[src/rtl/circle_lines_stream.sv]
// circle_lines_stream: midpoint-circle generator that streams span or point tuples over valid/ready.
// Define CIRCLE_LINES_STREAM_COUNT_EN to add the _count transfer counter output.
module circle_lines_stream #(
  parameter int WIDTH = 32,
  parameter int MODE = 0
) (
  input  logic                    _clock,
  input  logic                    _reset,
  input  logic                    _start,
  input  logic signed [WIDTH-1:0] cx,
  input  logic signed [WIDTH-1:0] cy,
  input  logic signed [WIDTH-1:0] r,
  input  logic                    _ready,
  output logic                    _valid,
  output logic signed [WIDTH-1:0] _out0,
  output logic signed [WIDTH-1:0] _out1,
  output logic signed [WIDTH-1:0] _out2,
  output logic signed [WIDTH-1:0] _out3,
  output logic                    _done
`ifdef CIRCLE_LINES_STREAM_COUNT_EN
  ,
  output logic [WIDTH-1:0]        _count
`endif
);
  localparam int DW = WIDTH + 4;
  localparam logic [2:0] LAST = (MODE == 0) ? 3'd3 : 3'd7;
  typedef enum logic [2:0] {IDLE, INIT, EMIT, STEP, DONE} state_t;
  state_t state, state_n;
  logic signed [WIDTH-1:0] lcx, lcy, lr, x, y, x_n, y_n, a, b, t0, t1, t2;
  logic signed [DW-1:0] d, d_n, rx, xx, yx;
  logic [2:0] k, k_n;
  logic xfer, load, dpos, sw, neg_y;
  assign rx = lr;
  assign xx = x;
  assign yx = y;
  assign xfer = _valid & _ready;
  assign dpos = !d[DW-1] && (d != '0);
  assign _valid = state == EMIT;
  assign _done = state == DONE;
  always_comb begin
    state_n = state;
    x_n = x;
    y_n = y;
    d_n = d;
    k_n = k;
    load = 1'b0;
    case (state)
      INIT: begin
        x_n = '0;
        y_n = lr;
        d_n = DW'(3) - (rx <<< 1);
        k_n = '0;
        load = !lr[WIDTH-1];
        state_n = load ? EMIT : DONE;
      end
      EMIT: if (xfer) begin
        k_n = k + 3'd1;
        load = k != LAST;
        state_n = load ? EMIT : STEP;
      end
      STEP: begin
        x_n = x + 1'b1;
        y_n = dpos ? y - 1'b1 : y;
        d_n = dpos ? d + ((xx - yx) <<< 2) + DW'(10) : d + (xx <<< 2) + DW'(6);
        k_n = '0;
        load = y_n >= x_n;
        state_n = load ? EMIT : DONE;
      end
      default: ;
    endcase
    if (_start) state_n = INIT;
  end
  // The tuple loaded next is built from the post-update loop values and index.
  assign sw = (MODE == 0) ? k_n[1] : k_n[2];
  assign neg_y = (MODE == 0) ? k_n[0] : k_n[1];
  assign a = sw ? y_n : x_n;
  assign b = sw ? x_n : y_n;
  assign t0 = (MODE == 0 || k_n[0]) ? lcx - a : lcx + a;
  assign t1 = neg_y ? lcy - b : lcy + b;
  assign t2 = (MODE == 0) ? lcx + a : t0;
  always_ff @(posedge _clock) state <= _reset ? IDLE : state_n;
  always_ff @(posedge _clock) begin
    if (_reset) begin
      {lcx, lcy, lr, x, y, d, k} <= '0;
      {_out0, _out1, _out2, _out3} <= '0;
    end else if (_start) begin
      lcx <= cx;
      lcy <= cy;
      lr <= r;
    end else begin
      x <= x_n;
      y <= y_n;
      d <= d_n;
      k <= k_n;
      if (load) begin
        _out0 <= t0;
        _out1 <= t1;
        _out2 <= t2;
        _out3 <= t1;
      end
    end
  end
`ifdef CIRCLE_LINES_STREAM_COUNT_EN
  always_ff @(posedge _clock) _count <= (_reset || _start) ? '0 : _count + WIDTH'(xfer);
`endif
endmodule

[config.mk]
export PLATFORM = ihp-sg13g2
export DESIGN_NAME = circle_lines_stream
export DESIGN_NICKNAME = d
export VERILOG_FILES = /design/src/rtl/circle_lines_stream.sv
export SDC_FILE = /design/constraint.sdc
export NUM_CORES = 1
export LEC_CHECK = 0
export ABC_AREA = 1
export ABC_CLOCK_PERIOD_IN_PS = 7900
export CAP_MARGIN = 20
export CORE_ASPECT_RATIO = 1.25
export CORE_MARGIN = 24
export CORE_UTILIZATION = 44
export CTS_BUF_LIST = sg13g2_buf_2 sg13g2_buf_4 sg13g2_buf_8
export DETAILED_ROUTE_END_ITERATION = 12
export DONT_BUFFER_PORTS = 1
export PLACE_DENSITY = 0.7
export SLEW_MARGIN = 20
export SYNTH_ARGS = -nofsm -noshare
export SYNTH_HDL_FRONTEND = slang
export SYNTH_SLANG_ARGS = --single-unit
[constraint.sdc]
create_clock -name _clock -period 7.9 [get_ports _clock]
set_input_delay 0.395 -clock _clock [delete_from_list [all_inputs] [get_ports _clock]]
set_output_delay 0.395 -clock _clock [all_outputs]
set_load 0.01 [all_outputs]
==> flow_summary.yaml, run 1 <==
timing:
  drv_fanout: 0
  tightest_slew_ns: 0.650
  slew_violations: 0
  fin_setup_tns_ns: 0
  grt_setup_unrepaired: "false"
  post-route-period-util: 0.690
  setup_violations: 0
  maxSlewHeadroom: 0.741
  finalHoldViolations: 0
  fmax_mhz: 184
  fin_worst_skew_ns: 0.0174
  min_period_ns: 5.45
clocking:
  cts.path.max_buffers: 3
  cts_tree: "built"
  cts-hold-fix-buffers: 0
  htree_num_levels: 3
  clkTransAtPathRegs_ns: 0.04
  insertion_delay_ns: 0.31
  clock_sinks: 297
  cts_root_buf: "buf_8"
  cts_made_buffers: 47
  ctsResizeCount: 0
  cts_setup_buffers: 0
finish:
  drive_above_1_share: 0.0533
  mostFrequentLayoutCell: "nand2_1"
  antenna_cells: 0
  num-nets-final: 4301
  final_cell_mix: "nand2_1, a21oi_1, inv_1, o21ai_1, nor2_1"
  synthToLayoutAreaGrowth_pct: 1.70
floorplan:
  num_tap_cells: 0
  dieHeight_um: 416
  die_x_um: 343
  rows: 96
  core_area_um2: 107000
  dieArea_um2: 143000
  initial_utilization: 0.447
  ios: 230
routing:
  vias: 24400
  first_pass_iters: 5
  drt-initial-drc-count: 1388
  wire_per_inst_um: 24.1
  routed_wl_um: 101000
  final_antenna_net_count: 0
  remaining_drc_errors: 0
  viasPerCell: 5.80
logic_synthesis:
  netlist_area_um2: 47700
  avgSynthCellArea_um2: 12.1
  synth-seq-cells: 297
  synthCells: 3945
  ys_seq_area_frac: 0.305
  synth_cell_types: 38
  yosys_warnings: 1
global_routing:
  busiest_layer: "Metal2"
  grt_use_metal3: 0.157
  grt_pass1_wl_um: 154000
  grt_use_metal4: 0.000714
  grt_util_metal2: 0.211
  track_usage: 0.0909
  grt_antenna_before_repair: 0
  grt_pass1_vias: 23700
  grt_overflow_total: 0
  grt_max_degree: 43
run_status:
  outcome: "finished clean"
job:
  drv_cap: 0
worst_setup_path:
  cp.arrival_ns: 5.63
  cp_top_family: "simple AND/OR/NAND/NOR gates"
  crit_type: "flip-flop to flip-flop"
  critPathBufInv: 20
  start_kind: "flip-flop"
  cp.required_ns: 8.08
  slowest_stage: "dfrbpq_1"
  worst_path_most_repeated_cell: "inv_1"
  crit_path_max_fanout: 8
  slowest_delay_ns: 0.29
  critPathCaptureType: "flip-flop"
hold_path:
  hold_path_class: "input port to flip-flop"
pwr:
  leakage_nw: 3780
  power_mw: 4.06
  ir_drop_uv: 2610
  power_density_nw_per_um2: 83.6
place:
  hpwl_um: 85100
  numPortBuffers: 0
  place_congestion: 0.534
==> routing by layer <==
layer	wire (µm)	share of wire
Metal2	50300	0.50
Metal3	47800	0.47
Metal4	3010	0.030
Metal5	128	0.0013
==> worst paths after layout <==
check	slack, ns	start	cells past startpoint	endpoint
worst min-delay path	0.16	_reset	1	d[15]
worst min register to register	0.31	lcy[8]	2	lcy[8]
worst max-delay path	2.45	x[1]	52	_out0[29]
worst max register to register	2.45	x[1]	52	_out0[29]
==> final cells by class <==
class,count,area (µm²)
multi-input cells,2873,26400
inverters,475,2710
repair buffers,210,1520
flip-flops and latches,297,14500
clock buffers,49,1160
clock inverters,3,21.8
fillers,6822,58200
tie cells,297,2160
==> synthesized netlist by cell type <==
cell type	n	share of area
a21o_1	18	0.0048
a21oi_1	461	0.088
a21oi_2	10	0.0030
a221oi_1	10	0.0030
a22oi_1	83	0.019
and2_1	18	0.0034
and3_1	1	0.00027
buf_1	156	0.024
buf_16	11	0.010
buf_2	21	0.0040
buf_4	44	0.013
buf_8	67	0.033
dfrbpq_1	297	0.30
inv_1	435	0.050
inv_16	1	0.00072
inv_2	33	0.0050
inv_4	6	0.0014
mux2_2	1	0.00042
nand2_1	664	0.10
nand2_2	79	0.018
nand2b_1	114	0.022
nand2b_2	6	0.0018
nand3_1	221	0.042
nand3b_1	24	0.0064
nand4_1	13	0.0030
nor2_1	336	0.051
nor2_2	33	0.0075
nor2b_1	42	0.0080
nor2b_2	1	0.00027
nor3_1	26	0.0049
nor3_2	3	0.0010
nor4_1	10	0.0023
o21ai_1	426	0.081
or2_1	5	0.00095
or2_2	1	0.00023
tiehi	1	0.00015
xnor2_1	198	0.060
xor2_1	69	0.021
==> per-stage QoR <==
| stage | cell area [µm²] | cells | worst slack, ns | hold WS [ns] | util |
|---|---|---|---|---|---|
| after floorplan | 49900 | 4241 | 4.00 | 0.269 | - |
| final | 48500 | 4204 | 2.45 | 0.159 | 0.455 |
| after global routing | 48500 | 4204 | 1.89 | 0.137 | 0.455 |
| after global placement | 47400 | 4152 | 2.67 | 0.297 | 0.444 |
| after detailed placement | 47400 | 4152 | 2.58 | 0.304 | 0.444 |
| after CTS | 48500 | 4204 | 2.55 | 0.151 | 0.455 |
==> power breakdown <==
part,switching [mW],internal (mW)
logic,0.630,0.350
clock network,0.403,0.459
registers,0.0721,2.14
total,1.10,2.95
==> kinds of logic after synthesis <==
group | count (synthesis) | share of synthesized area
other | 1 | 0.000152
AOI/OAI and AO/OA | 1008 | 0.198
muxes | 1 | 0.000418
xor gates and xnor gates | 267 | 0.0812
and+or+nand+nor | 1597 | 0.274
buffers and inverters | 774 | 0.141
DFF | 297 | 0.305
==> state kept, by name, summed over array words and instances (netlist names) <==
signal,flops
d,36
_out0,32
_out3,32
lcx,32
lcy,32
lr,32
x,32
y,32
_out2,31
k,3
state,3
==> worst register-to-register path, delay by kind of cell (launching register included) <==
kind            cells  stage delay, ns
flops               1            0.29
buf+inv            20            1.89
compound gates      5            0.58
simple gates       27            2.55
No activity file was read; power rests on OpenSTA's default activity.
==> run 2: changes to the inputs <==
--- a/config.mk
+++ b/config.mk
@@ -5,8 +5,8 @@
 export SDC_FILE = /design/constraint.sdc
 export NUM_CORES = 1
 export LEC_CHECK = 0
-export ABC_AREA = 1
-export ABC_CLOCK_PERIOD_IN_PS = 7900
+export ABC_AREA = 0
+export ABC_CLOCK_PERIOD_IN_PS = 4700
 export CAP_MARGIN = 20
 export CORE_ASPECT_RATIO = 1.25
 export CORE_MARGIN = 24
@@ -14,7 +14,7 @@
 export CTS_BUF_LIST = sg13g2_buf_2 sg13g2_buf_4 sg13g2_buf_8
 export DETAILED_ROUTE_END_ITERATION = 12
 export DONT_BUFFER_PORTS = 1
-export PLACE_DENSITY = 0.7
+export PLACE_DENSITY = 0.72
 export SLEW_MARGIN = 20
 export SYNTH_ARGS = -nofsm -noshare
 export SYNTH_HDL_FRONTEND = slang
==> constraint.sdc (replaced) <==
create_clock -name _clock -period 4.7 [get_ports _clock]
set_input_delay 0.235 -clock _clock [delete_from_list [all_inputs] [get_ports _clock]]
set_output_delay 0.235 -clock _clock [all_outputs]
set_load 0.01 [all_outputs]
==> run 2 against run 1 <==
Net effect: the run now ends with setup timing unresolved; clock power is 75% higher; highest routed layer unchanged; design area is 40% higher; non-clock buffer count is 852 higher; register-to-register slack worse by 2.6 ns; synthesized cell count is 33% higher; utilization is 4.4 points higher; clock-buffer cell count is 1 higher.
==> flow_summary.yaml, run 2 <==
routing:
  vias: 38300
  wl_metal4_um: 14600
  remaining_drc_errors: 0
  metal2_length_um: 78300
  viasPerCell: 6.48
  routed_wl_um: 161000
  final_antenna_net_count: 0
  wl_metal3_um: 67800
  drt-initial-drc-count: 3173
  first_pass_iters: 5
  wire_per_inst_um: 27.2
floorplan:
  core_area_um2: 137000
  initial_utilization: 0.444
  dieArea_um2: 176000
  ios: 230
  die_x_um: 381
  rows: 109
  num_tap_cells: 0
  dieHeight_um: 464
place:
  place_congestion: 0.548
  hpwl_um: 127000
  post-place-ws_ns: -0.0580
  dp_cells: 5625
  numPortBuffers: 0
clocking:
  cts_tree: "built"
  cts_made_buffers: 47
  htree_num_levels: 3
  cts_root_buf: "buf_8"
  clock_sinks: 297
  cts.path.max_buffers: 3
  insertion_delay_ns: 0.35
  clkTransAtPathRegs_ns: 0.04
global_routing:
  grt_antenna_before_repair: 0
  grt_pass1_wl_um: 238000
  grt_max_degree: 263
  grt_overflow_total: 0
  track_usage: 0.112
  grt_pass1_vias: 34700
worst_setup_path:
  slowest_delay_ns: 0.24
  slowest_stage: "a221oi_1"
  crit_type: "flip-flop to flip-flop"
  crit_path_max_fanout: 6
  cp.required_ns: 4.92
  worst_path_most_repeated_cell: "buf_1"
  critPathCaptureType: "flip-flop"
  cp.arrival_ns: 5.05
  start_kind: "flip-flop"
logic_synthesis:
  synth_cell_types: 39
  netlist.area_leader.share: 0.239
  avgSynthCellArea_um2: 11.6
  synthCells: 5230
  yosys_warnings: 1
  synth-seq-cells: 297
  netlist_area_um2: 60800
  yosysTopAreaCell: "dfrbpq_1"
  synthTopCellsByArea: "dfrbpq_1, xnor2_1, nand2_1"
  synth.most_common_cell: "nand2_1"
  synth_common_cells: "nand2_1, buf_1, nor2_1"
  ys_seq_area_frac: 0.239
  ys.flop_type: "dfrbpq_1"
pwr:
  ir_drop_uv: 3440
  power_density_nw_per_um2: 106
  leakage_nw: 4560
  power_mw: 7.20
run_status:
  outcome: "complete, but fails checks"
  violations: "setup timing"
finish:
  antenna_cells: 0
  largest_register: "d"
  largest_reg_flops: 36
  stdcell_count: 5913
  drive_above_1_share: 0.0563
  fill_cells: 8401
  final_cell_mix: "buf_1, nand2_1, nor2_1, o21ai_1, a21oi_1"
  mostFrequentLayoutCell: "buf_1"
  num-nets-final: 6008
  synthToLayoutAreaGrowth_pct: 12.2
timing:
  min_period_ns: 4.83
  finalHoldViolations: 0
  drv_fanout: 0
  setup_violations: 3
  fin_worst_skew_ns: 0.0361
  maxSlewHeadroom: 0.737
  fmax_mhz: 207
  finalWorstSetupSlack_ns: -0.129
  post-route-period-util: 1.03
  tightest_slew_ns: 0.659
  grt_setup_unrepaired: "true"
  slew_violations: 0
hold_path:
  hold_path_class: "input port to flip-flop"
job:
  drv_cap: 0
==> run 2: through the flow <==
| step | cell area [µm²] | hold slack, ns | TNS, ns | util |
|---|---|---|---|---|
| after floorplan | 63000 | 0.283 | 0 | - |
| after global placement | 63600 | 0.273 | -3.32 | 0.465 |
| after detailed placement | 63600 | 0.278 | -1.70 | 0.465 |
| after CTS | 66300 | 0.00159 | 0 | 0.484 |
| after global routing | 68200 | 0.00288 | -5.72 | 0.498 |
| final | 68200 | 0.00930 | -0.184 | 0.498 |
==> run 2: worst paths after layout <==
kind	start	to	slack, ns	cells past startpoint
worst max-delay path	y[0]	d[4]	-0.13	54
worst min-delay path	_reset	_out3[11]	0.009	1
worst max register to register	y[0]	d[4]	-0.13	54
worst min register to register	y[26]	y[26]	0.29	2
==> run 2: worst max-delay path, delay by kind of cell, from the launching register on <==
| family | cells | cell delay (ns) |
|---|---|---|
| AOI/OAI and AO/OA | 2 | 0.39 |
| DFF | 1 | 0.19 |
| buffers and inverters | 45 | 3.34 |
| and+or+nand+nor | 4 | 0.39 |
| xor gates and xnor gates | 3 | 0.39 |
==> run 2: timing repair <==
item                                   in CTS  in global routing
setup buffers                               7                139
hold buffers                               85                  4
resized for setup                           2                162
pin swaps                                   4                164
setup endpoints to repair                  85                106
endpoints found under the hold margin      85                  4
==> run 2: kinds of logic after synthesis <==
family                 count (synthesis)  synth area share
buffers and inverters                890             0.113
AND/OR/NAND/NOR                     2344             0.330
other                                  1          0.000119
flip-flops                           297             0.239
XOR/XNOR                             422             0.101
AO/OA/AOI/OAI                       1230             0.203
multiplexers                          46            0.0137
==> run 2: cell type report <==
cell class / count / area (µm²) / area share
Clock buffer: 50 / 1180 / 0.0173
Tie cell: 297 / 2160 / 0.0316
Clock inverter: 4 / 21.8 / 0.000319
Multi-Input combinational cell: 4042 / 40000 / 0.586
Inverter: 161 / 882 / 0.0129
Sequential cell: 297 / 14600 / 0.213
Timing Repair Buffer: 1062 / 9440 / 0.138
==> run 2: power by group <==
group	internal, mW	total, mW	switching [mW]
Sequential	3.55	3.66	0.105
Clock	0.787	1.51	0.723
Combinational	0.900	2.03	1.13
Total	5.24	7.20	1.96
==> run 2: layer usage <==
| metal | up-vias | track usage | part of all wire |
|---|---|---|---|
| Metal5 | - | 0.000213 | 0.0011 |
| Metal1 | 18700 | - | - |
| Metal2 | 17600 | 0.282 | 0.49 |
| Metal4 | 21 | 0.00688 | 0.091 |
| Metal3 | 2003 | 0.170 | 0.42 |
==> run 3: changes to the inputs <==
--- a/config.mk
+++ b/config.mk
@@ -15,6 +15,7 @@
 export DETAILED_ROUTE_END_ITERATION = 12
 export DONT_BUFFER_PORTS = 1
 export PLACE_DENSITY = 0.72
+export SKIP_LAST_GASP = 1
 export SLEW_MARGIN = 20
 export SYNTH_ARGS = -nofsm -noshare
 export SYNTH_HDL_FRONTEND = slang
==> run 3 against run 2 <==
Net effect: routed wire length barely moved; clock power barely moved; first-iteration DRC count fell by 2.2%; the run still ends with setup timing unresolved; critical endpoint unchanged; register-to-register slack got worse by 0.05 ns; utilization barely moved; global-route usage did not move; largest cell class unchanged; clock skew fell by 0.0053 ns; worst hold slack got worse by 0.0075 ns; non-clock buffer count did not move.
==> flow_summary.yaml, run 3 (synthesized netlist as in run 2, its figures left out) <==
timing:
  finalWorstSetupSlack_ns: -0.175
  maxSlewHeadroom: 0.746
  setup_violations: 3
  grt_setup_unrepaired: "true"
  fin_worst_skew_ns: 0.0308
  drv_fanout: 0
  post-route-period-util: 1.04
  tightest_slew_ns: 0.636
  fmax_mhz: 205
  finalHoldViolations: 0
  slew_violations: 0
  fin_setup_tns_ns: -0.262
  hold_ws_ns: 0.00183
  min_period_ns: 4.88
finish:
  largest_reg_flops: 36
  mostFrequentLayoutCell: "buf_1"
  synthToLayoutAreaGrowth_pct: 12.1
  largest_register: "d"
  antenna_cells: 0
  stdcell_count: 5913
  final_cell_mix: "buf_1, nand2_1, nor2_1, o21ai_1, a21oi_1"
  num-nets-final: 6008
  drive_above_1_share: 0.0558
global_routing:
  grt_overflow_total: 0
  grt_pass1_vias: 34700
  grt_max_degree: 263
  track_usage: 0.112
  grt_pass1_wl_um: 238000
  grt_antenna_before_repair: 0
clocking:
  htree_num_levels: 3
  cts.path.max_buffers: 3
  cts_root_buf: "buf_8"
  cts_made_buffers: 47
  clkTransAtPathRegs_ns: 0.04
  cts_tree: "built"
  clock_sinks: 297
  insertion_delay_ns: 0.35
worst_setup_path:
  slowest_stage: "a221oi_1"
  reg2reg_slack_ns: -0.18
  start_kind: "flip-flop"
  crit_type: "flip-flop to flip-flop"
  cp.arrival_ns: 5.10
  worst_path_most_repeated_cell: "buf_1"
  slowest_delay_ns: 0.25
  setup.worst_path.start: "y[0]"
  critPathCaptureType: "flip-flop"
  cp-endpoint: "d[4]"
  r2r_cells: 54
  reg2reg_to: "d[4]"
  cp.required_ns: 4.92
  crit_path_max_fanout: 6
  r2r-start: "y[0]"
place:
  hpwl_um: 127000
  numPortBuffers: 0
  place_congestion: 0.548
  dp_cells: 5625
floorplan:
  dieHeight_um: 464
  dieArea_um2: 176000
  num_tap_cells: 0
  rows: 109
  initial_utilization: 0.444
  ios: 230
  die_x_um: 381
  core_area_um2: 137000
hold_path:
  hold_path_class: "input port to flip-flop"
  worstHoldStart: "_reset"
routing:
  routed_wl_um: 161000
  wire_per_inst_um: 27.2
  final_antenna_net_count: 0
  first_pass_iters: 5
  viasPerCell: 6.50
  vias: 38400
  drt-initial-drc-count: 3102
  remaining_drc_errors: 0
pwr:
  swShare: 0.272
  pwr-share-seq: 0.508
  p_int_mw: 5.24
  power.switching_mw: 1.96
  clkPwrFrac: 0.210
  power_density_nw_per_um2: 106
  combPwrFrac: 0.282
  ir_drop_uv: 3450
  leakage_nw: 4560
run_status:
  violations: "setup timing"
  outcome: "complete, but fails checks"
job:
  drv_cap: 0
==> run 3: worst min-delay path by stage <==
stage          cells after the start  slack (ns)       to
2_1_floorplan                      2        0.28     d[0]
3_3_place_gp                       2        0.27    y[26]
3_5_place_dp                       2        0.28    y[26]
4_1_cts                            2       0.002  lcx[14]
5_1_grt                            2       0.003   lcy[5]
6_report                           1       0.002    y[31]
==> run 3: area by class of cell <==
cell class	count	area, µm²
multi-input combinational	4042	39900
sequential	297	14600
tie	297	2160
timing repair buffer	1062	9440
inverter	161	882
clock buffer	50	1180
clock inverter	4	21.8
fill	8403	68700
==> run 3: repair_timing <==
action	in CTS	in global routing
setup buffers	7	139
hold endpoints to repair	85	4
hold buffers	85	4
pin swaps	4	158
setup endpoints to repair	85	106
resized for setup	2	159
==> run 3: stage by stage <==
step           total power, mW  instance area, µm²  utilization  setup slack (ns)
4_1_cts                   7.09               66300        0.484           0.00575
6_report                  7.21               68200        0.498            -0.175
2_1_floorplan             5.06               63000            -             0.350
3_3_place_gp              5.51               63600        0.465           -0.0828
5_1_grt                   7.50               68200        0.498            -0.451
3_5_place_dp              5.55               63600        0.465           -0.0580
==> run 3: per-layer routing <==
| metal | GRT usage | routed length (µm) | vias up |
|---|---|---|---|
| Metal2 | 0.282 | 78600 | 17600 |
| Metal5 | 0.000213 | 265 | - |
| Metal4 | 0.00688 | 14000 | 36 |
| Metal3 | 0.170 | 67900 | 2022 |
| Metal1 | - | - | 18700 |
==> run 3: worst max-delay path: cells and delay by family (launching register included) <==
kind	cells	cell delay, ns
buffers and inverters	45	3.38
and+or+nand+nor	4	0.38
DFF	1	0.19
AOI/OAI and AO/OA	2	0.41
xor gates and xnor gates	3	0.39
==> run 3: power groups by stage <==
stage                     clock, mW  combinational [mW]  sequential (mW)
after floorplan                   0                1.44             3.62
after global placement            0                1.82             3.69
after detailed placement          0                1.85             3.69
after CTS                      1.51                1.92             3.66
after global routing           1.61                2.22             3.67
final                          1.51                2.03             3.66
